This run uses the ASAP7 PDK with modified .lib files. The gates' delay, capacitance and power values were changed, so the results differ from those of the original ASAP7. The other PDK files (.lef, .gds, wire RC) are unchanged.

### config.mk
export PLATFORM = asap7
export DESIGN_NAME = hms_countdown
export DESIGN_NICKNAME = d
export VERILOG_FILES = /design/src/rtl/hms_pkg.sv /design/src/rtl/bcd_down_digit.sv /design/src/rtl/hms_countdown.sv
export SDC_FILE = /design/constraint.sdc
export NUM_CORES = 1
export LEC_CHECK = 0
export ABC_CLOCK_PERIOD_IN_PS = 860
export BC_NLDM_LIB_FILES = /design/modified/asap7sc7p5t_AO_RVT_FF_nldm_211120.lib /design/modified/asap7sc7p5t_INVBUF_RVT_FF_nldm_220122.lib /design/modified/asap7sc7p5t_OA_RVT_FF_nldm_211120.lib /design/modified/asap7sc7p5t_SIMPLE_RVT_FF_nldm_211120.lib /design/modified/asap7sc7p5t_SEQ_RVT_FF_nldm_220123.lib
export BUFFER_PORTS_ARGS = -buffer_cell BUFx2_ASAP7_75t_R
export CAP_MARGIN = 15
export CORE_MARGIN = 1.2
export CORE_UTILIZATION = 30
export CORNER = BC
export CTS_CLUSTER_DIAMETER = 5
export CTS_CLUSTER_SIZE = 40
export DETAILED_ROUTE_END_ITERATION = 7
export PLACE_DENSITY = 0.53
export SYNTH_ARGS = -nofsm -noshare
export SYNTH_HDL_FRONTEND = slang
export SYNTH_HIERARCHICAL = 1
export SYNTH_MINIMUM_KEEP_SIZE = 0
export SYNTH_SLANG_ARGS = --single-unit
### constraint.sdc
# times in ps, capacitances in fF
create_clock -name clk -period 860 [get_ports clk]
set_input_delay 43 -clock clk [delete_from_list [all_inputs] [get_ports clk]]
set_output_delay 43 -clock clk [all_outputs]
set_load 0.5 [all_outputs]
### src/rtl/hms_pkg.sv
// Shared types and BCD limits for the MM:SS countdown timer.
package hms_pkg;

  typedef enum logic [1:0] {
    ST_IDLE  = 2'd0,
    ST_RUN   = 2'd1,
    ST_PAUSE = 2'd2,
    ST_DONE  = 2'd3
  } state_e;

  localparam logic [3:0] UNITS_MAX = 4'd9;
  localparam logic [3:0] TENS_MAX  = 4'd5;

  // True when a {tens,units} byte is a legal minutes/seconds field.
  function automatic logic bcd_pair_ok(input logic [7:0] v);
    return (v[7:4] <= TENS_MAX) && (v[3:0] <= UNITS_MAX);
  endfunction

endpackage

### src/rtl/bcd_down_digit.sv
// One BCD digit of the countdown: loadable, decrements with wrap 0->MAX and borrow out.
module bcd_down_digit
  import hms_pkg::*;
#(
  parameter logic [3:0] MAX = UNITS_MAX
) (
  input  logic       clk,
  input  logic       rstn,
  input  logic       load,
  input  logic [3:0] load_val,
  input  logic       dec,
  output logic [3:0] value,
  output logic       borrow_out
);

  logic [3:0] val_q, val_d;

  always_comb begin
    val_d = val_q;
    if (load) begin
      val_d = load_val;
    end else if (dec) begin
      val_d = (val_q == 4'd0) ? MAX : val_q - 4'd1;
    end
  end

  assign borrow_out = dec && (val_q == 4'd0);
  assign value      = val_q;

  always_ff @(posedge clk or negedge rstn) begin
    if (!rstn) begin
      val_q <= 4'd0;
    end else begin
      val_q <= val_d;
    end
  end

endmodule

### src/rtl/hms_countdown.sv
// BCD MM:SS countdown timer: load handshake, run/pause/clear control, 1 s prescaler
// and a one-cycle done pulse on expiry.
module hms_countdown
  import hms_pkg::*;
#(
  parameter int CLK_DIV = 50_000_000
) (
  input  logic       clk,
  input  logic       rstn,
  input  logic       load_valid,
  output logic       load_ready,
  input  logic [7:0] load_min,
  input  logic [7:0] load_sec,
  input  logic       start,
  input  logic       pause,
  input  logic       clear,
  output logic [3:0] min_tens,
  output logic [3:0] min_units,
  output logic [3:0] sec_tens,
  output logic [3:0] sec_units,
  output logic       running,
  output logic       done,
  output logic       load_err
);

  localparam int PW = $clog2(CLK_DIV);
  localparam logic [PW-1:0] PRESC_LAST = PW'(CLK_DIV - 1);

  state_e        state_q, state_d;
  logic [PW-1:0] presc_q, presc_d;
  logic          done_q, done_d;
  logic          err_q, err_d;

  logic          dig_load;
  logic [15:0]   dig_val;
  logic          tick;
  logic          b_su, b_st, b_mu, borrow_unused;
  logic          accept, load_ok, value_zero, last_sec;

  assign load_ready = (state_q == ST_IDLE) || (state_q == ST_DONE);
  assign running    = (state_q == ST_RUN);
  assign done       = done_q;
  assign load_err   = err_q;

  assign accept     = load_valid && load_ready;
  assign load_ok    = bcd_pair_ok(load_min) && bcd_pair_ok(load_sec);
  assign value_zero = ({min_tens, min_units, sec_tens, sec_units} == 16'h0000);
  assign last_sec   = ({min_tens, min_units, sec_tens, sec_units} == 16'h0001);

  // Priority: clear > load > start > pause; tick only fires when no command overrides it.
  always_comb begin
    state_d  = state_q;
    presc_d  = presc_q;
    done_d   = 1'b0;
    err_d    = 1'b0;
    dig_load = 1'b0;
    dig_val  = 16'h0000;
    tick     = 1'b0;
    if (clear) begin
      state_d  = ST_IDLE;
      presc_d  = '0;
      dig_load = 1'b1;
    end else if (accept) begin
      if (load_ok) begin
        state_d  = ST_IDLE;
        presc_d  = '0;
        dig_load = 1'b1;
        dig_val  = {load_min, load_sec};
      end else begin
        err_d = 1'b1;
      end
    end else begin
      unique case (state_q)
        ST_IDLE: begin
          if (start && !value_zero) begin
            state_d = ST_RUN;
            presc_d = '0;
          end
        end
        ST_RUN: begin
          if (pause) begin
            state_d = ST_PAUSE;
          end else if (presc_q == PRESC_LAST) begin
            presc_d = '0;
            tick    = 1'b1;
            if (last_sec) begin
              state_d = ST_DONE;
              done_d  = 1'b1;
            end
          end else begin
            presc_d = presc_q + 1'b1;
          end
        end
        ST_PAUSE: begin
          if (start) state_d = ST_RUN;
        end
        default: ;
      endcase
    end
  end

  always_ff @(posedge clk or negedge rstn) begin
    if (!rstn) begin
      state_q <= ST_IDLE;
      presc_q <= '0;
      done_q  <= 1'b0;
      err_q   <= 1'b0;
    end else begin
      state_q <= state_d;
      presc_q <= presc_d;
      done_q  <= done_d;
      err_q   <= err_d;
    end
  end

  bcd_down_digit #(.MAX(UNITS_MAX)) u_sec_units (
    .clk(clk), .rstn(rstn), .load(dig_load), .load_val(dig_val[3:0]),
    .dec(tick), .value(sec_units), .borrow_out(b_su)
  );

  bcd_down_digit #(.MAX(TENS_MAX)) u_sec_tens (
    .clk(clk), .rstn(rstn), .load(dig_load), .load_val(dig_val[7:4]),
    .dec(b_su), .value(sec_tens), .borrow_out(b_st)
  );

  bcd_down_digit #(.MAX(UNITS_MAX)) u_min_units (
    .clk(clk), .rstn(rstn), .load(dig_load), .load_val(dig_val[11:8]),
    .dec(b_st), .value(min_units), .borrow_out(b_mu)
  );

  // Minutes-tens borrow would mean underflow past 00:00, which the FSM never allows.
  bcd_down_digit #(.MAX(TENS_MAX)) u_min_tens (
    .clk(clk), .rstn(rstn), .load(dig_load), .load_val(dig_val[15:12]),
    .dec(b_mu), .value(min_tens), .borrow_out(borrow_unused)
  );

endmodule

### asap7_excerpts/config.mk
# Some lines of asap7/config.mk
# A value set with ?= is a default, which the design's own settings replace.
export DONT_USE_CELLS          = *x1p*_ASAP7* *xp*_ASAP7*
export DONT_USE_CELLS          += SDF* ICG*
export IO_PLACER_H             ?= M4
export IO_PLACER_V             ?= M5
export MIN_ROUTING_LAYER       ?= M2
export MIN_CLK_ROUTING_LAYER   ?= M4
export MAX_ROUTING_LAYER       ?= M7
### asap7_excerpts/tech.lef
# Some lines of asap7/lef/asap7_tech_1x_201209.lef
LAYER M1
  TYPE ROUTING ;
  DIRECTION VERTICAL ;
  PITCH 0.036 ;
  WIDTH 0.018 ;
END M1
LAYER M2
  TYPE ROUTING ;
  DIRECTION HORIZONTAL ;
  WIDTH 0.018 ;
  PITCH 0.045 0.036 ;
END M2
LAYER M3
  TYPE ROUTING ;
  DIRECTION VERTICAL ;
  PITCH 0.036 ;
  WIDTH 0.018 ;
END M3
LAYER M4
  TYPE ROUTING ;
  DIRECTION HORIZONTAL ;
  PITCH 0.048 ;
  WIDTH 0.024 ;
END M4
LAYER M5
  TYPE ROUTING ;
  DIRECTION VERTICAL ;
  PITCH 0.048 ;
  WIDTH 0.024 ;
END M5
LAYER M6
  TYPE ROUTING ;
  DIRECTION HORIZONTAL ;
  PITCH 0.064 ;
  WIDTH 0.032 ;
END M6
LAYER M7
  TYPE ROUTING ;
  DIRECTION VERTICAL ;
  PITCH 0.064 ;
  WIDTH 0.032 ;
  TYPE ROUTING ;
  DIRECTION VERTICAL ;
END M7
# Some lines of asap7/lef/asap7sc7p5t_28_R_1x_220121a.lef
SITE asap7sc7p5t
  CLASS CORE ;
  SIZE 0.054 BY 0.270 ;
END asap7sc7p5t
### asap7_excerpts/setRC.tcl
# Some lines of asap7/setRC.tcl
# Resistance in kohm and capacitance in fF, per um of wire. Final timing uses extracted values instead.
set_layer_rc -layer M2 -resistance 4.62311E-02 -capacitance 1.84542E-01
set_layer_rc -layer M3 -resistance 3.63251E-02 -capacitance 1.53955E-01
set_layer_rc -layer M4 -resistance 2.03083E-02 -capacitance 1.89434E-01
set_layer_rc -layer M5 -resistance 1.93005E-02 -capacitance 1.71593E-01
set_layer_rc -layer M6 -resistance 1.18619E-02 -capacitance 1.76146E-01
set_layer_rc -layer M7 -resistance 1.25311E-02 -capacitance 1.47030E-01
set_wire_rc -signal -resistance 3.23151E-02 -capacitance 1.73323E-01
set_wire_rc -clock -resistance 5.13971E-02 -capacitance 1.44549E-01
### asap7_excerpts/modified/cells.lib
/* modified .lib (not the original values) */
/* An excerpt, not the whole library; the values are the modified ones that the flow read. Cells:
   for some kinds of gate, the type with the most total area after synthesis (run 1). Some cells of
   the worst setup path after layout (run 1) are included. Some of that path's arcs have their delay
   table, with only the index points near the path's slews and loads. Where several tables fit an
   arc's edges, the slowest sets its delay; tables that set no delay on this path are left out.
   Further tables are examples, with their first few index points only. All files have the units and
   conditions of the first. Other cells, attributes and tables are omitted. */
/* /design/modified/asap7sc7p5t_AO_RVT_FF_nldm_211120.lib (modified) */
library (asap7sc7p5t_AO_RVT_FF_nldm_211120) {
  delay_model : table_lookup;
  capacitive_load_unit (1,ff);
  leakage_power_unit : "1pW";
  time_unit : "1ps";
  voltage_unit : "1V";
  nom_voltage : 0.77;
  lu_table_template (delay_template_7x7_x1) {
    variable_1 : input_net_transition;
    variable_2 : total_output_net_capacitance;
  }
  cell (AO21x1_ASAP7_75t_R) {
    area : 0.08748;
    leakage_power () {
      value : 222.261;
    }
    pin (Y) {
      direction : output;
      function : "(A1 * A2) + (B)";
      max_capacitance : 46.08;
    }
    pin (A1) {
      direction : input;
      capacitance : 0.496006;
      rise_capacitance : 0.496006;
      fall_capacitance : 0.489278;
    }
    pin (A2) {
      direction : input;
      capacitance : 0.507338;
      rise_capacitance : 0.507338;
      fall_capacitance : 0.507201;
    }
    pin (B) {
      direction : input;
      capacitance : 0.50757;
      rise_capacitance : 0.501454;
      fall_capacitance : 0.50757;
    }
  }
  cell (AO21x2_ASAP7_75t_R) {
    area : 0.10206;
    pin (Y) {
      direction : output;
      function : "(A1 * A2) + (B)";
      max_capacitance : 92.16;
      timing () {
        related_pin : "A2";
        timing_sense : positive_unate;
        timing_type : combinational;
        cell_rise (delay_template_7x7_x1) {
          index_1 ("10, 20, 40");
          index_2 ("1.44, 2.88");
          values ( \
            "12.929, 14.8741", \
            "14.9588, 16.9245", \
            "17.8943, 19.8916" \
          );
        }
      }
    }
    pin (A1) {
      direction : input;
      capacitance : 0.495708;
      rise_capacitance : 0.495708;
      fall_capacitance : 0.490326;
    }
    pin (A2) {
      direction : input;
      capacitance : 0.508446;
      rise_capacitance : 0.508386;
      fall_capacitance : 0.508446;
    }
    pin (B) {
      direction : input;
      capacitance : 0.508649;
      rise_capacitance : 0.502893;
      fall_capacitance : 0.508649;
    }
  }
}
/* /design/modified/asap7sc7p5t_INVBUF_RVT_FF_nldm_220122.lib (modified) */
library (asap7sc7p5t_INVBUF_RVT_FF_nldm_211120) {
  lu_table_template (delay_template_7x7_x1) {
    variable_1 : input_net_transition;
    variable_2 : total_output_net_capacitance;
  }
  cell (BUFx2_ASAP7_75t_R) {
    area : 0.0729;
    leakage_power () {
      value : 131.338;
    }
    pin (Y) {
      direction : output;
      function : "A";
      max_capacitance : 92.16;
      timing () {
        related_pin : "A";
        timing_sense : positive_unate;
        timing_type : combinational;
        cell_rise (delay_template_7x7_x1) {
          index_1 ("5, 10");
          index_2 ("1.44, 2.88, 5.76");
          values ( \
            "12.9613, 15.2973, 19.4394", \
            "14.5188, 16.8487, 20.9934" \
          );
        }
      }
    }
    pin (A) {
      direction : input;
      capacitance : 0.478945;
      rise_capacitance : 0.478945;
      fall_capacitance : 0.478666;
    }
  }
  cell (INVx1_ASAP7_75t_R) {
    area : 0.04374;
    leakage_power () {
      value : 79.5835;
    }
    pin (Y) {
      direction : output;
      function : "!A";
      max_capacitance : 46.08;
      timing () {
        related_pin : "A";
        timing_sense : negative_unate;
        timing_type : combinational;
        cell_rise (delay_template_7x7_x1) {
          index_1 ("10, 20");
          index_2 ("2.88, 5.76");
          values ( \
            "9.0635, 14.5352", \
            "11.5735, 17.0481" \
          );
        }
      }
    }
    pin (A) {
      direction : input;
      capacitance : 0.622182;
      rise_capacitance : 0.622147;
      fall_capacitance : 0.622182;
    }
  }
}
/* /design/modified/asap7sc7p5t_OA_RVT_FF_nldm_211120.lib (modified) */
library (asap7sc7p5t_OA_RVT_FF_nldm_211120) {
  lu_table_template (delay_template_7x7_x1) {
    variable_1 : input_net_transition;
    variable_2 : total_output_net_capacitance;
  }
  cell (OAI21x1_ASAP7_75t_R) {
    area : 0.11664;
    leakage_power () {
      value : 204.211;
    }
    pin (Y) {
      direction : output;
      function : "(!A1 * !A2) + (!B)";
      max_capacitance : 46.08;
      timing () {
        related_pin : "A1";
        timing_sense : negative_unate;
        timing_type : combinational;
        cell_rise (delay_template_7x7_x1) {
          index_1 ("5, 10, 20");
          index_2 ("0.72, 1.44, 2.88");
          values ( \
            "7.6241, 9.54004, 13.247", \
            "9.12952, 11.0154, 14.7337", \
            "11.6419, 13.9745, 17.9575" \
          );
        }
      }
    }
    pin (A1) {
      direction : input;
      capacitance : 1.04094;
      rise_capacitance : 1.04094;
      fall_capacitance : 1.02893;
    }
    pin (A2) {
      direction : input;
      capacitance : 0.906293;
      rise_capacitance : 0.905192;
      fall_capacitance : 0.906293;
    }
    pin (B) {
      direction : input;
      capacitance : 1.15827;
      rise_capacitance : 1.15775;
      fall_capacitance : 1.15827;
    }
  }
}
/* /design/modified/asap7sc7p5t_SIMPLE_RVT_FF_nldm_211120.lib (modified) */
library (asap7sc7p5t_SIMPLE_RVT_FF_nldm_250407) {
  lu_table_template (delay_template_7x7) {
    variable_1 : input_net_transition;
    variable_2 : total_output_net_capacitance;
  }
  power_lut_template (power_template_7x7) {
    variable_1 : input_transition_time;
    variable_2 : total_output_net_capacitance;
  }
  cell (AND2x2_ASAP7_75t_R) {
    area : 0.08748;
    cell_leakage_power : 196.487;
    leakage_power () {
      value : 196.487;
    }
    pin (Y) {
      direction : output;
      function : "(A * B)";
      max_capacitance : 92.16;
    }
    pin (A) {
      direction : input;
      capacitance : 0.678632;
      rise_capacitance : 0.678632;
      fall_capacitance : 0.665083;
    }
    pin (B) {
      direction : input;
      capacitance : 0.692413;
      rise_capacitance : 0.691367;
      fall_capacitance : 0.692413;
    }
  }
  cell (AND3x2_ASAP7_75t_R) {
    area : 0.10206;
    pin (Y) {
      direction : output;
      function : "(A * B * C)";
      max_capacitance : 92.16;
      timing () {
        related_pin : "C";
        timing_sense : positive_unate;
        timing_type : combinational;
        cell_rise (delay_template_7x7) {
          index_1 ("10, 20, 40");
          index_2 ("1.44, 2.88, 5.76, 11.52");
          values ( \
            "15.7362, 17.8732, 21.4223, 27.5672", \
            "16.6689, 18.807, 22.35, 28.4957", \
            "18.1379, 20.3173, 23.9225, 30.1249" \
          );
        }
      }
    }
    pin (A) {
      direction : input;
      capacitance : 0.784951;
      rise_capacitance : 0.783918;
      fall_capacitance : 0.784951;
    }
    pin (B) {
      direction : input;
      capacitance : 0.734802;
      rise_capacitance : 0.734802;
      fall_capacitance : 0.72162;
    }
    pin (C) {
      direction : input;
      capacitance : 0.774622;
      rise_capacitance : 0.774622;
      fall_capacitance : 0.760411;
    }
  }
  cell (NAND2x1_ASAP7_75t_R) {
    area : 0.08748;
    cell_leakage_power : 144.585;
    leakage_power () {
      value : 144.585;
    }
    pin (Y) {
      direction : output;
      function : "(!A) + (!B)";
      max_capacitance : 46.08;
      timing () {
        related_pin : "A";
        timing_sense : negative_unate;
        timing_type : combinational;
        cell_rise (delay_template_7x7) {
          index_1 ("5, 10, 20");
          index_2 ("0.72, 1.44");
          values ( \
            "5.27336, 6.6349", \
            "6.38791, 7.75758", \
            "8.36012, 9.98981" \
          );
        }
      }
      internal_power () {
        related_pin : "B";
        rise_power (power_template_7x7) {
          index_1 ("5, 10, 20");
          index_2 ("0.72, 1.44");
          values ( \
            "0.251222, 0.274667", \
            "0.22913, 0.24947", \
            "0.221319, 0.233488" \
          );
        }
      }
    }
    pin (A) {
      direction : input;
      capacitance : 1.26241;
      rise_capacitance : 1.26241;
      fall_capacitance : 1.22301;
    }
    pin (B) {
      direction : input;
      capacitance : 1.26424;
      rise_capacitance : 1.26236;
      fall_capacitance : 1.26424;
    }
  }
  cell (NOR2x1_ASAP7_75t_R) {
    area : 0.08748;
    cell_leakage_power : 83.9474;
    leakage_power () {
      value : 83.9474;
    }
    pin (Y) {
      direction : output;
      function : "(!A * !B)";
      max_capacitance : 46.08;
      timing () {
        related_pin : "A";
        timing_sense : negative_unate;
        timing_type : combinational;
        cell_rise (delay_template_7x7) {
          index_1 ("5, 10");
          index_2 ("0.72, 1.44");
          values ( \
            "4.25595, 5.44087", \
            "5.02041, 6.24315" \
          );
        }
      }
    }
    pin (A) {
      direction : input;
      capacitance : 1.19838;
      rise_capacitance : 1.15803;
      fall_capacitance : 1.19838;
    }
    pin (B) {
      direction : input;
      capacitance : 1.21461;
      rise_capacitance : 1.21461;
      fall_capacitance : 1.21245;
    }
  }
  cell (OR3x1_ASAP7_75t_R) {
    area : 0.08748;
    cell_leakage_power : 147.798;
    leakage_power () {
      value : 147.798;
    }
    pin (Y) {
      direction : output;
      function : "(A) + (B) + (C)";
      max_capacitance : 46.08;
      internal_power () {
        related_pin : "C";
        rise_power (power_template_7x7) {
          index_1 ("5, 10");
          index_2 ("0.72, 1.44");
          values ( \
            "0.363344, 0.375234", \
            "0.354299, 0.363754" \
          );
        }
      }
    }
    pin (A) {
      direction : input;
      capacitance : 0.660232;
      rise_capacitance : 0.660232;
      fall_capacitance : 0.658992;
    }
    pin (B) {
      direction : input;
      capacitance : 0.619319;
      rise_capacitance : 0.607475;
      fall_capacitance : 0.619319;
    }
    pin (C) {
      direction : input;
      capacitance : 0.652731;
      rise_capacitance : 0.639495;
      fall_capacitance : 0.652731;
    }
  }
  cell (OR4x2_ASAP7_75t_R) {
    area : 0.11664;
    pin (Y) {
      direction : output;
      function : "(A) + (B) + (C) + (D)";
      max_capacitance : 92.16;
      timing () {
        related_pin : "D";
        timing_sense : positive_unate;
        timing_type : combinational;
        cell_fall (delay_template_7x7) {
          index_1 ("10, 20");
          index_2 ("2.88, 5.76");
          values ( \
            "42.827, 49.1153", \
            "44.5849, 50.8776" \
          );
        }
      }
    }
    pin (A) {
      direction : input;
      capacitance : 0.663523;
      rise_capacitance : 0.663523;
      fall_capacitance : 0.662363;
    }
    pin (B) {
      direction : input;
      capacitance : 0.62011;
      rise_capacitance : 0.608296;
      fall_capacitance : 0.62011;
    }
    pin (C) {
      direction : input;
      capacitance : 0.6178;
      rise_capacitance : 0.605482;
      fall_capacitance : 0.6178;
    }
    pin (D) {
      direction : input;
      capacitance : 0.636012;
      rise_capacitance : 0.622173;
      fall_capacitance : 0.636012;
    }
  }
  cell (TIEHIx1_ASAP7_75t_R) {
    area : 0.04374;
    cell_leakage_power : 1.43564;
    leakage_power () {
      value : 1.43564;
    }
    pin (H) {
      direction : output;
      function : "1";
    }
  }
  cell (XNOR2x1_ASAP7_75t_R) {
    area : 0.17496;
    pin (Y) {
      direction : output;
      function : "(A * B) + (!A * !B)";
      max_capacitance : 46.08;
      timing () {
        related_pin : "B";
        timing_sense : positive_unate;
        timing_type : combinational;
        when : "A";
        cell_rise (delay_template_7x7) {
          index_1 ("5, 10");
          index_2 ("0.72, 1.44, 2.88");
          values ( \
            "12.1739, 13.403, 15.4896", \
            "12.9604, 14.1857, 16.2756" \
          );
        }
      }
    }
    pin (A) {
      direction : input;
      capacitance : 1.42904;
      rise_capacitance : 1.39109;
      fall_capacitance : 1.42904;
    }
    pin (B) {
      direction : input;
      capacitance : 1.44435;
      rise_capacitance : 1.43221;
      fall_capacitance : 1.44435;
    }
  }
  cell (XNOR2x2_ASAP7_75t_R) {
    area : 0.16038;
    cell_leakage_power : 373.563;
    leakage_power () {
      value : 373.563;
    }
    pin (Y) {
      direction : output;
      function : "(A * B) + (!A * !B)";
      max_capacitance : 92.16;
    }
    pin (A) {
      direction : input;
      capacitance : 0.919904;
      rise_capacitance : 0.914455;
      fall_capacitance : 0.919904;
    }
    pin (B) {
      direction : input;
      capacitance : 0.862189;
      rise_capacitance : 0.862189;
      fall_capacitance : 0.780484;
    }
  }
}
/* /design/modified/asap7sc7p5t_SEQ_RVT_FF_nldm_220123.lib (modified) */
library (asap7sc7p5t_SEQ_RVT_FF_nldm_220123) {
  lu_table_template (delay_template_7x7) {
    variable_1 : input_net_transition;
    variable_2 : total_output_net_capacitance;
  }
  power_lut_template (passive_power_template_7x1) {
    variable_1 : input_transition_time;
  }
  cell (DFFASRHQNx1_ASAP7_75t_R) {
    area : 0.37908;
    leakage_power () {
      value : 244.059;
    }
    pin (QN) {
      direction : output;
      function : "IQN";
      max_capacitance : 46.08;
      timing () {
        related_pin : "CLK";
        timing_sense : non_unate;
        timing_type : rising_edge;
        cell_fall (delay_template_7x7) {
          index_1 ("20, 40");
          index_2 ("2.88, 5.76, 11.52, 23.04");
          values ( \
            "37.8133, 44.9402, 56.4342, 76.9348", \
            "40.8752, 48.0078, 59.5089, 80.0347" \
          );
        }
      }
    }
    pin (CLK) {
      direction : input;
      capacitance : 0.523278;
      rise_capacitance : 0.523278;
      fall_capacitance : 0.523076;
      internal_power () {
        when : "(!D * !RESETN * !SETN * !QN)";
        rise_power (passive_power_template_7x1) {
          index_1 ("5, 10, 20");
          values ( \
            "0.438195, 0.431855, 0.425713" \
          );
        }
      }
    }
    pin (D) {
      direction : input;
      capacitance : 0.648366;
      rise_capacitance : 0.648366;
      fall_capacitance : 0.645331;
    }
    pin (RESETN) {
      direction : input;
      capacitance : 0.835025;
      rise_capacitance : 0.835025;
      fall_capacitance : 0.832315;
    }
    pin (SETN) {
      direction : input;
      capacitance : 1.21104;
      rise_capacitance : 1.20859;
      fall_capacitance : 1.21104;
    }
    ff (IQN,IQNN) {
      clear : "!SETN";
      clocked_on : "CLK";
      next_state : "!D";
      preset : "!RESETN";
    }
  }
}
# results with the modified .lib
The excerpt's cells in the synthesized netlist (run 1) --
Instances and area:
- DFFASRHQNx1 | number 46, total area 17.438 um^2
- NAND2x1 | number 31, total area 2.712 um^2
- OR3x1 | number 31, total area 2.712 um^2
- AND2x2 | number 29, total area 2.537 um^2
- INVx1 | number 40, total area 1.750 um^2
- AO21x1 | number 19, total area 1.662 um^2
- BUFx2 | number 19, total area 1.385 um^2
- OAI21x1 | number 9, total area 1.050 um^2
- XNOR2x2 | number 5, total area 0.802 um^2
- NOR2x1 | number 9, total area 0.787 um^2
- AO21x2 | number 4, total area 0.408 um^2
- XNOR2x1 | number 2, total area 0.350 um^2
- TIEHIx1 | number 5, total area 0.219 um^2
- AND3x2 | number 2, total area 0.204 um^2
- OR4x2 | number 1, total area 0.117 um^2
- other types (22) | number 111, total area 13.472 um^2
- all cells | number 363, total area 47.604 um^2

Cell delays on the worst setup path of the routed design (run 1) --
With extracted wires. A load is pins plus wire; the timer also models wire resistance, so a delay can differ from the table's value at that load.
Launch: path type flip-flop to flip-flop, launch clock arrival 44.5 ps
Arc by arc:
- DFFASRHQNx1 | arc CLK -> QN, transitions rise -> fall, input wire delay 0.0 ps, input slew 21.4 ps, fanout 8, load capacitance 6.59 fF, arc delay 46.6 ps
- OR4x1 | arc A -> Y, transitions fall -> fall, input wire delay 0.5 ps, input slew 34.1 ps, fanout 13, load capacitance 11.51 fF, arc delay 68.5 ps
- OR4x1 | arc C -> Y, transitions fall -> fall, input wire delay 3.5 ps, input slew 80.2 ps, fanout 1, load capacitance 0.85 fF, arc delay 43.0 ps
- OR4x2 | arc D -> Y, transitions fall -> fall, input wire delay 0.0 ps, input slew 13.9 ps, fanout 5, load capacitance 5.16 fF, arc delay 48.2 ps
- OR3x1 | arc B -> Y, transitions fall -> fall, input wire delay 0.7 ps, input slew 27.5 ps, fanout 2, load capacitance 1.65 fF, arc delay 32.4 ps
- INVx1 | arc A -> Y, transitions fall -> rise, input wire delay 0.2 ps, input slew 16.4 ps, fanout 5, load capacitance 4.71 fF, arc delay 13.9 ps
- AND3x1 | arc C -> Y, transitions rise -> rise, input wire delay 0.4 ps, input slew 23.0 ps, fanout 2, load capacitance 2.38 fF, arc delay 18.1 ps
- AND3x1 | arc C -> Y, transitions rise -> rise, input wire delay 0.1 ps, input slew 14.2 ps, fanout 4, load capacitance 3.27 fF, arc delay 19.2 ps
- AND3x2 | arc C -> Y, transitions rise -> rise, input wire delay 0.4 ps, input slew 18.0 ps, fanout 3, load capacitance 3.22 fF, arc delay 19.0 ps
- AND3x1 | arc C -> Y, transitions rise -> rise, input wire delay 0.2 ps, input slew 11.8 ps, fanout 5, load capacitance 4.70 fF, arc delay 21.6 ps
- AND3x1 | arc C -> Y, transitions rise -> rise, input wire delay 0.8 ps, input slew 24.8 ps, fanout 2, load capacitance 2.31 fF, arc delay 18.0 ps
- AND3x1 | arc C -> Y, transitions rise -> rise, input wire delay 0.1 ps, input slew 13.8 ps, fanout 4, load capacitance 3.28 fF, arc delay 19.2 ps
- AND3x2 | arc C -> Y, transitions rise -> rise, input wire delay 0.2 ps, input slew 18.0 ps, fanout 2, load capacitance 2.37 fF, arc delay 17.8 ps
- XNOR2x1 | arc B -> Y, transitions rise -> rise, input wire delay 0.2 ps, input slew 9.9 ps, fanout 1, load capacitance 0.56 fF, arc delay 12.7 ps
- AO21x2 | arc A2 -> Y, transitions rise -> rise, input wire delay 0.0 ps, input slew 12.4 ps, fanout 1, load capacitance 0.69 fF, arc delay 12.4 ps
At the end point: data arrival time 462.3 ps, required time 894.3 ps, path slack 432.0 ps

# results with the modified .lib
==> flow_summary_export.csv, run 1 <==
group,metric,value,unit
run_status,status,"complete, no violations",
power,p_total,237,uW
routing,dr_total_vias,3498,
timing,fin_setup_tns,0,ps
clock_network,cts_hold_repair.buffers,0,
timing,setup_viol,0,
place,io_buffer_count,41,
routing,wl_m4,71,um
critical_path,cpMostUsedCell,"AND3x1",
final_layout,syn_to_final_growth,12.4,%
clock_network,clkTransAtPathRegs,21,ps
clock_network,cts_tree,"built",
critical_path,worstPathCellList,"OR4x1, OR4x1, OR4x2, OR3x1, INVx1, AND3x1, AND3x1, AND3x2, AND3x1, AND3x1, AND3x1, AND3x2, XNOR2x1, AO21x2",
critical_path,criticalPathCategory,"reg -> reg",
grt,grt_pass1_wl,1630,um
synthesis,avgSynthCellArea,0.131,um2
place,pre_cts_ws,439,ps
critical_path,crit_path_max_fanout,13,
place,place.gp.congestion,0.528,
final_layout,nets,446,
floorplan,die_x,15.0,um
clock_network,cts.sinks,46,
routing,wl_m2,432,um
timing,finalMaxSlewViolations,0,
timing,timing.final.crit_share,0.498,
worst_hold_path,hold_path.class,"in -> reg",
critical_path,worst_path_largest_cell_delay,69,ps
routing,m3WireLength,468,um
grt,first_global_vias,3274,
grt,m3_usage,0.101,
timing,fin_ws,432,ps
run,max_cap_violations,0,
clock_network,numCtsBuffers,5,
critical_path,cp_data_required_time,894,ps
floorplan,die-area,225,um2
power,peakVddDrop,1.19,mV
grt,use_m4,0.0197,
floorplan,core-area,156,um2
timing,tightest_slew,166,ps
floorplan,die_h,15.0,um
clock_network,clk_path_buf_depth,2,
floorplan,start_util,0.305,
final_layout,diodes,0,
final_layout,drive_gt1_frac,0.273,
clock_network,clock_latency,45,ps
synthesis,ys_warn_count,36,
clock_network,cts-root-buf,"BUFx4",
routing,drc,0,
grt,grt_max_degree,47,
clock_network,cts_setup_buffers,0,
routing,wl_per_cell,1.92,um
final_layout,instances_no_fill,517,
place,dp_hpwl,733,um
power,power_leakage,49.1,nW
routing,drt_wl_total,994,um
routing,drt_iter0_markers,84,
floorplan,rows,46,
routing,antenna_left,0,
timing,fin_crit,428,ps
floorplan,io_pins,42,
routing,dr.pass1.iters,4,
grt,grtUsageTotal,0.0550,
critical_path,cp.arrival,462,ps
grt,grt_busiest_layer,"M2",
synthesis,synthesis.area,47.5,um2
grt,overflow,0,
clock_network,h-tree-depth,2,
timing,rsz0062_at_grt,"false",
place,numPlacedInstances,509,
power,power.density,4440,nW/um2
timing,hold_viol,0,
critical_path,cp_slowest_cell,"OR4x1",
clock_network,ctsResizeCount,0,
timing,clock_skew,3.59,ps
final_layout,fillerInstances,793,
grt,grt_use_m2,0.133,
synthesis,syn_inst,362,
critical_path,worst_setup_path_start_kind,"register",
routing,via_per_inst,6.77,
timing,maxSlewHeadroom,0.481,
timing,whs,22.4,ps
critical_path,crit_path_end_kind,"register",
timing,fmax,2.34,GHz
-- layout by cell type, fill, tap and decap left out, drive strengths merged --
cell type   n
AND2       29
AND3        9
AND4        7
AO21       23
AO211       1
AO221       2
AOI21       7
AOI211      5
AOI22      11
BUF        49
DFFASRHQN  46
INV        40
NAND2      31
NAND3       1
NOR2        9
NOR3        2
OA21        6
OA211       5
OA22        3
OA31        2
OAI21       9
OAI22       3
OR2         5
OR3        33
OR4        24
OR5         8
TIEHI      46
TIELO       2
XNOR2       7
-- path summary, 6_finish.rpt --
path	startpoint	endpoint	slack [ps]	cells after the start
worst max-delay path	presc_q[0]	u_min_tens/value[2]	432	14
worst min-delay path	clear	load_err	22	3
worst max register to register	presc_q[0]	u_min_tens/value[2]	432	14
worst min register to register	presc_q[24]	presc_q[24]	31	1
max in group asynchronous	rstn	u_min_units/value[3]	792	1
min in group asynchronous	rstn	presc_q[6]	36	1
-- where the power goes --
group / switching (mW) / internal [mW]
sequential: 0.0127 / 0.0783
combinational: 0.0511 / 0.0397
clock: 0.0274 / 0.0278
-- metal layers --
metal	part of all wire	vias up
M1	-	1326
M2	0.43	1986
M3	0.47	159
M4	0.071	23
M5	0.021	2
M6	0	2
M7	0	-
-- area by class of cell --
cell class / instances / area [um2] / area share
well taps: 92 / 2.68 / 0.0502
repair buffers: 41 / 2.99 / 0.0559
clock buffers: 8 / 1.04 / 0.0194
flip-flops and latches: 46 / 17.4 / 0.326
tie cells: 48 / 2.10 / 0.0393
inverters: 40 / 1.75 / 0.0328
multi-input cells: 242 / 25.4 / 0.476
-- critical path, delay by kind of cell, from the launching register on --
family                    cells  cell delay [ps]
and+or+nand+nor              11              325
buffers and inverters         1               14
xor gates and xnor gates      1               13
DFF                           1               47
AOI/OAI and AO/OA             1               12
-- through the flow --
stage / utilization / instance area (um2)
detailed placement: 0.337 / 52.4
CTS: 0.343 / 53.4
global placement: 0.337 / 52.4
finish: 0.343 / 53.4
global route: 0.343 / 53.4
floorplan: - / 49.4
-- flip-flops by register name, summed over array words and instances (netlist names) --
register	count
presc_q	26
state_q	2
u_sec_tens/value	4
load_err	1
u_min_tens/value	4
u_min_units/value	4
done	1
u_sec_units/value	4
Note: power is estimated with default switching activity, not from simulation.
==> run 2, diff against run 1 <==
--- a/config.mk
+++ b/config.mk
@@ -5,7 +5,7 @@
 export SDC_FILE = /design/constraint.sdc
 export NUM_CORES = 1
 export LEC_CHECK = 0
-export ABC_CLOCK_PERIOD_IN_PS = 860
+export ABC_CLOCK_PERIOD_IN_PS = 402
 export BC_NLDM_LIB_FILES = /design/modified/asap7sc7p5t_AO_RVT_FF_nldm_211120.lib /design/modified/asap7sc7p5t_INVBUF_RVT_FF_nldm_220122.lib /design/modified/asap7sc7p5t_OA_RVT_FF_nldm_211120.lib /design/modified/asap7sc7p5t_SIMPLE_RVT_FF_nldm_211120.lib /design/modified/asap7sc7p5t_SEQ_RVT_FF_nldm_220123.lib
 export BUFFER_PORTS_ARGS = -buffer_cell BUFx2_ASAP7_75t_R
 export CAP_MARGIN = 15
==> constraint.sdc (replaced) <==
# times in ps, capacitances in fF
create_clock -name clk -period 402 [get_ports clk]
set_input_delay 20.1 -clock clk [delete_from_list [all_inputs] [get_ports clk]]
set_output_delay 20.1 -clock clk [all_outputs]
set_load 0.5 [all_outputs]
# results with the modified .lib
==> flow_summary_export.csv, run 2 (synthesis results as in run 1) <==
group,metric,value,unit
clock_network,cts-root-buf,"BUFx4",
place,place.gp.congestion,0.515,
routing,drt_wl_total,1000,um
power,power.density,9450,nW/um2
routing,drt_iter0_markers,78,
floorplan,rows,46,
power,power_leakage,50.0,nW
place,io_buffer_count,41,
routing,dr_total_vias,3468,
clock_network,cts.sinks,46,
final_layout,regMostFlops,"presc_q",
clock_network,clock_latency,44,ps
clock_network,cts_setup_buffers,0,
critical_path,cp_data_required_time,436,ps
final_layout,largest_register_ff_count,26,
timing,clock_skew,2.98,ps
critical_path,worst_path_largest_cell_delay,48,ps
clock_network,clkTransAtPathRegs,21,ps
worst_hold_path,hold-path-cell-count,3,
critical_path,cp-startpoint,"presc_q[12]",
critical_path,worst_setup_path_start_kind,"register",
timing,setup_viol,0,
routing,antenna_left,0,
critical_path,critical_path.top_delay_family,"simple AND/OR/NAND/NOR gates",
final_layout,mostFrequentLayoutCells,"DFFASRHQNx1, TIEHIx1, BUFx2",
critical_path,rrSetupSlack,16,ps
power,peakVddDrop,2.58,mV
final_layout,nets,453,
grt,grtUsageTotal,0.0550,
floorplan,start_util,0.305,
place,dp_hpwl,738,um
timing,fmax,2.59,GHz
floorplan,die_x,15.0,um
critical_path,cp.arrival,420,ps
timing,timing.final.crit_share,0.960,
critical_path,timing.rr.end,"u_min_tens/value[2]",
routing,wl_m2,425,um
routing,m3WireLength,486,um
critical_path,rr_worst_depth,14,
routing,wl_m4,69,um
routing,drc,0,
run_status,status,"complete, no violations",
final_layout,diodes,0,
critical_path,rr_startpoint,"presc_q[12]",
final_layout,syn_to_final_growth,13.6,%
critical_path,critPathBufInv,1,
clock_network,cts_tree,"built",
critical_path,worstPathCellList,"OR4x1, OR4x1, OR4x2, OR3x1, INVx1, AND3x1, AND3x1, AND3x2, AND3x1, AND3x1, AND3x1, AND3x2, XNOR2x1, AO21x2",
power,p_total,510,uW
timing,maxSlewHeadroom,0.493,
grt,overflow,0,
critical_path,crit_path_max_fanout,6,
routing,dr.pass1.iters,3,
clock_network,numCtsBuffers,5,
critical_path,cpMostUsedCell,"AND3x1",
worst_hold_path,worst_hold_path.endpoint,"u_sec_tens/value[1]",
grt,grt_pass1_wl,1610,um
critical_path,criticalPathCategory,"reg -> reg",
clock_network,clk_path_buf_depth,2,
routing,via_per_inst,6.62,
grt,first_global_vias,3290,
critical_path,cp_slowest_cell,"OR4x2",
timing,whs,3.11,ps
worst_hold_path,hold_path.class,"in -> reg",
floorplan,io_pins,42,
clock_network,h-tree-depth,2,
critical_path,crit_path_end_kind,"register",
worst_hold_path,holdCritStartpoint,"load_sec[5]",
run,max_cap_violations,0,
timing,tightest_slew,162,ps
floorplan,die_h,15.0,um
final_layout,drive_gt1_frac,0.285,
timing,rsz0062_at_grt,"false",
timing,fin_setup_tns,0,ps
timing,finalMaxSlewViolations,0,
timing,fin_crit,386,ps
routing,top_layer,"M5",
routing,wl_per_cell,1.91,um
final_layout,final_util,0.347,
timing,hold_viol,0,
floorplan,core-area,156,um2
floorplan,die-area,225,um2
grt,grt_max_degree,47,
-- run 2: cell count changes in the layout (fill, tap and decap cells not counted) --
cell / before / now
BUFx2: 41 / 44
BUFx3: 0 / 4
-- run 2: through the flow --
step / setup WS, ps / cells / instance area, um2
floorplan: 35.8 / 404 / 49.4
global placement: 23.6 / 513 / 52.7
detailed placement: 22.2 / 513 / 52.7
CTS: 17.6 / 523 / 53.9
global route: 4.82 / 524 / 54.0
finish: 16.2 / 524 / 54.0
-- run 2: tightest hold or removal path, cell delays in order --
cell	delay (ps)
BUFx2	12
AND2x2	10
OA22x2	15
-- run 2: layout make-up --
type	count	area (um2)
Fill cell	758	102
Multi-Input combinational cell	242	25.4
Sequential cell	46	17.4
Timing Repair Buffer	48	3.56
Tap cell	92	2.68
Tie cell	48	2.10
Inverter	40	1.75
Clock buffer	8	1.04
-- run 2: metal layers --
layer / GRT usage / vias to the layer above
M6: 0 / 0
M4: 0.0190 / 20
M3: 0.108 / 127
M7: 0 / -
M2: 0.124 / 1982
M1: - / 1339
M5: 0.0167 / 0
-- run 2: power breakdown --
group	internal [mW]	switching [mW]	total, mW
registers	0.167	0.0240	0.192
clock network	0.0595	0.0592	0.119
logic	0.0872	0.113	0.200
total	0.314	0.196	0.510
-- run 2: repair_timing --
item / in CTS / in global routing
hold buffers: 2 / 1
resized for setup: 0 / 0
hold endpoints to repair: 2 / 1
-- run 2: how the worst max path moves through the flow --
stage / cells past startpoint / slack [ps] / to
after global routing: 14 / 5 / u_min_tens/value[2]
after detailed placement: 14 / 22 / u_min_tens/value[2]
after global placement: 14 / 24 / u_min_tens/value[2]
after CTS: 14 / 18 / u_min_tens/value[2]
final: 14 / 16 / u_min_tens/value[2]
after floorplan: 15 / 36 / u_min_tens/value[2]
==> run 3, diff against run 2 <==
--- a/config.mk
+++ b/config.mk
@@ -16,6 +16,7 @@
 export CTS_CLUSTER_SIZE = 40
 export DETAILED_ROUTE_END_ITERATION = 7
 export PLACE_DENSITY = 0.53
+export RECOVER_POWER = 100
 export SYNTH_ARGS = -nofsm -noshare
 export SYNTH_HDL_FRONTEND = slang
 export SYNTH_HIERARCHICAL = 1
# results with the modified .lib
==> flow_summary_export.csv, run 3 (synthesis results as in run 1) <==
group,metric,value,unit
critical_path,crit_path_end_kind,"register",
routing,wl_per_cell,1.91,um
power,power.density,9450,nW/um2
routing,antenna_left,0,
timing,fmax,2.58,GHz
floorplan,die-area,225,um2
final_layout,final_util,0.347,
clock_network,cts_tree,"built",
clock_network,clock_latency,44,ps
timing,finalMaxSlewViolations,0,
clock_network,cts.sinks,46,
worst_hold_path,hold-path-cell-count,3,
grt,overflow,0,
power,power.share.switching,0.384,
final_layout,diodes,0,
floorplan,die_x,15.0,um
grt,grtUsageTotal,0.0550,
floorplan,core-area,156,um2
timing,fin_crit,387,ps
worst_hold_path,worst_hold_path.endpoint,"u_sec_tens/value[1]",
clock_network,cts-root-buf,"BUFx4",
final_layout,syn_to_final_growth,13.5,%
floorplan,io_pins,42,
critical_path,criticalPathCategory,"reg -> reg",
final_layout,mostFrequentLayoutCells,"DFFASRHQNx1, TIEHIx1, BUFx2",
run,max_cap_violations,0,
grt,grt_pass1_wl,1610,um
timing,tightest_slew,162,ps
critical_path,rr_startpoint,"presc_q[12]",
floorplan,die_h,15.0,um
critical_path,cp.arrival,422,ps
power,p_total,510,uW
timing,fin_setup_tns,0,ps
power,p_int,314,uW
routing,via_per_inst,6.61,
power,p_sw,196,uW
power,p_clk_frac,0.233,
timing,clock_skew,3.07,ps
final_layout,largest_register_ff_count,26,
clock_network,numCtsBuffers,5,
routing,drt_iter0_markers,65,
grt,grt_max_degree,47,
place,dp_hpwl,738,um
power,peakVddDrop,2.58,mV
final_layout,nets,453,
clock_network,clkTransAtPathRegs,21,ps
critical_path,cp_data_required_time,436,ps
routing,drt_wl_total,1000,um
timing,maxSlewHeadroom,0.494,
final_layout,fillerInstances,756,
timing,setup_viol,0,
final_layout,regMostFlops,"presc_q",
floorplan,rows,46,
clock_network,ctsResizeCount,0,
critical_path,rr_worst_depth,14,
power,combPwrFrac,0.392,
timing,timing.final.crit_share,0.964,
timing,hold_viol,0,
critical_path,worst_setup_path_start_kind,"register",
place,place.gp.congestion,0.515,
critical_path,rrSetupSlack,15,ps
critical_path,timing.rr.end,"u_min_tens/value[2]",
clock_network,clk_path_buf_depth,2,
timing,rsz0062_at_grt,"false",
routing,dr_total_vias,3464,
power,p_seq_frac,0.376,
place,io_buffer_count,41,
floorplan,start_util,0.305,
power,power_leakage,49.7,nW
grt,first_global_vias,3290,
clock_network,h-tree-depth,2,
routing,dr.pass1.iters,3,
critical_path,crit_path_max_fanout,6,
final_layout,drive_gt1_frac,0.280,
worst_hold_path,holdCritStartpoint,"load_sec[5]",
routing,drc,0,
worst_hold_path,hold_path.class,"in -> reg",
run_status,status,"complete, no violations",
==> run 3: cell types whose count changed in the layout (fill, tap and decap cells not counted) <==
cell / previous run / this run
BUFx2: 44 / 46
OR3x1: 31 / 32
AND3x2: 2 / 1
AND3x1: 7 / 8
OR3x2: 2 / 1
BUFx3: 4 / 2
==> run 3: worst max path at each step <==
stage / start / to / depth (start not counted)
2_1_floorplan: presc_q[4] / u_min_tens/value[2] / 15
3_3_place_gp: presc_q[15] / u_min_tens/value[2] / 14
3_5_place_dp: presc_q[15] / u_min_tens/value[2] / 14
4_1_cts: presc_q[12] / u_min_tens/value[2] / 14
5_1_grt: presc_q[12] / u_min_tens/value[2] / 14
6_report: presc_q[12] / u_min_tens/value[2] / 14
==> run 3: routing by layer <==
layer | vias up | wire (um) | global-route usage | part of all wire
M7 | - | 0 | 0 | 0
M6 | 0 | 0 | 0 | 0
M5 | 0 | 19 | 0.0167 | 0.019
M4 | 20 | 69 | 0.0190 | 0.069
M3 | 126 | 487 | 0.108 | 0.49
M2 | 1979 | 425 | 0.124 | 0.42
M1 | 1339 | - | - | -
==> run 3: cell type report <==
class | count | area [um2] | area share
Multi-Input combinational cell | 242 | 25.4 | 0.471
Sequential cell | 46 | 17.4 | 0.323
Timing Repair Buffer | 48 | 3.53 | 0.0654
Tap cell | 92 | 2.68 | 0.0497
Tie cell | 48 | 2.10 | 0.0389
Inverter | 40 | 1.75 | 0.0324
Clock buffer | 8 | 1.04 | 0.0192
==> run 3: repair_timing <==
action                    CTS  global route
hold endpoints to repair    2             1
hold buffers                2             1
setup buffers               0             0
==> run 3: stage by stage <==
stage / setup slack (ps) / hold WS [ps] / instance area (um2) / std cells
global route: 3.34 / 0.730 / 53.9 / 524
floorplan: 35.8 / 7.59 / 49.4 / 404
detailed placement: 22.2 / 31.0 / 52.7 / 513
global placement: 23.6 / 30.5 / 52.7 / 513
CTS: 17.6 / 0.284 / 53.9 / 523
finish: 14.6 / 3.06 / 53.9 / 524
==> run 3: power by group through the flow <==
stage | sequential [mW] | combinational, mW | clock, mW
after floorplan | 0.182 | 0.195 | 0
after global placement | 0.196 | 0.199 | 0
after detailed placement | 0.196 | 0.200 | 0
after CTS | 0.191 | 0.200 | 0.121
after global routing | 0.193 | 0.211 | 0.126
final | 0.191 | 0.200 | 0.119
==> run 3: critical path: stages (launching register included) <==
cell	delay (ps)
DFFASRHQNx1	43
OR4x1	43
OR4x1	34
OR4x2	48
OR3x1	32
INVx1	13
AND3x1	18
AND3x1	19
AND3x1	19
AND3x1	22
AND3x1	18
AND3x1	19
AND3x2	18
XNOR2x1	13
AO21x2	12
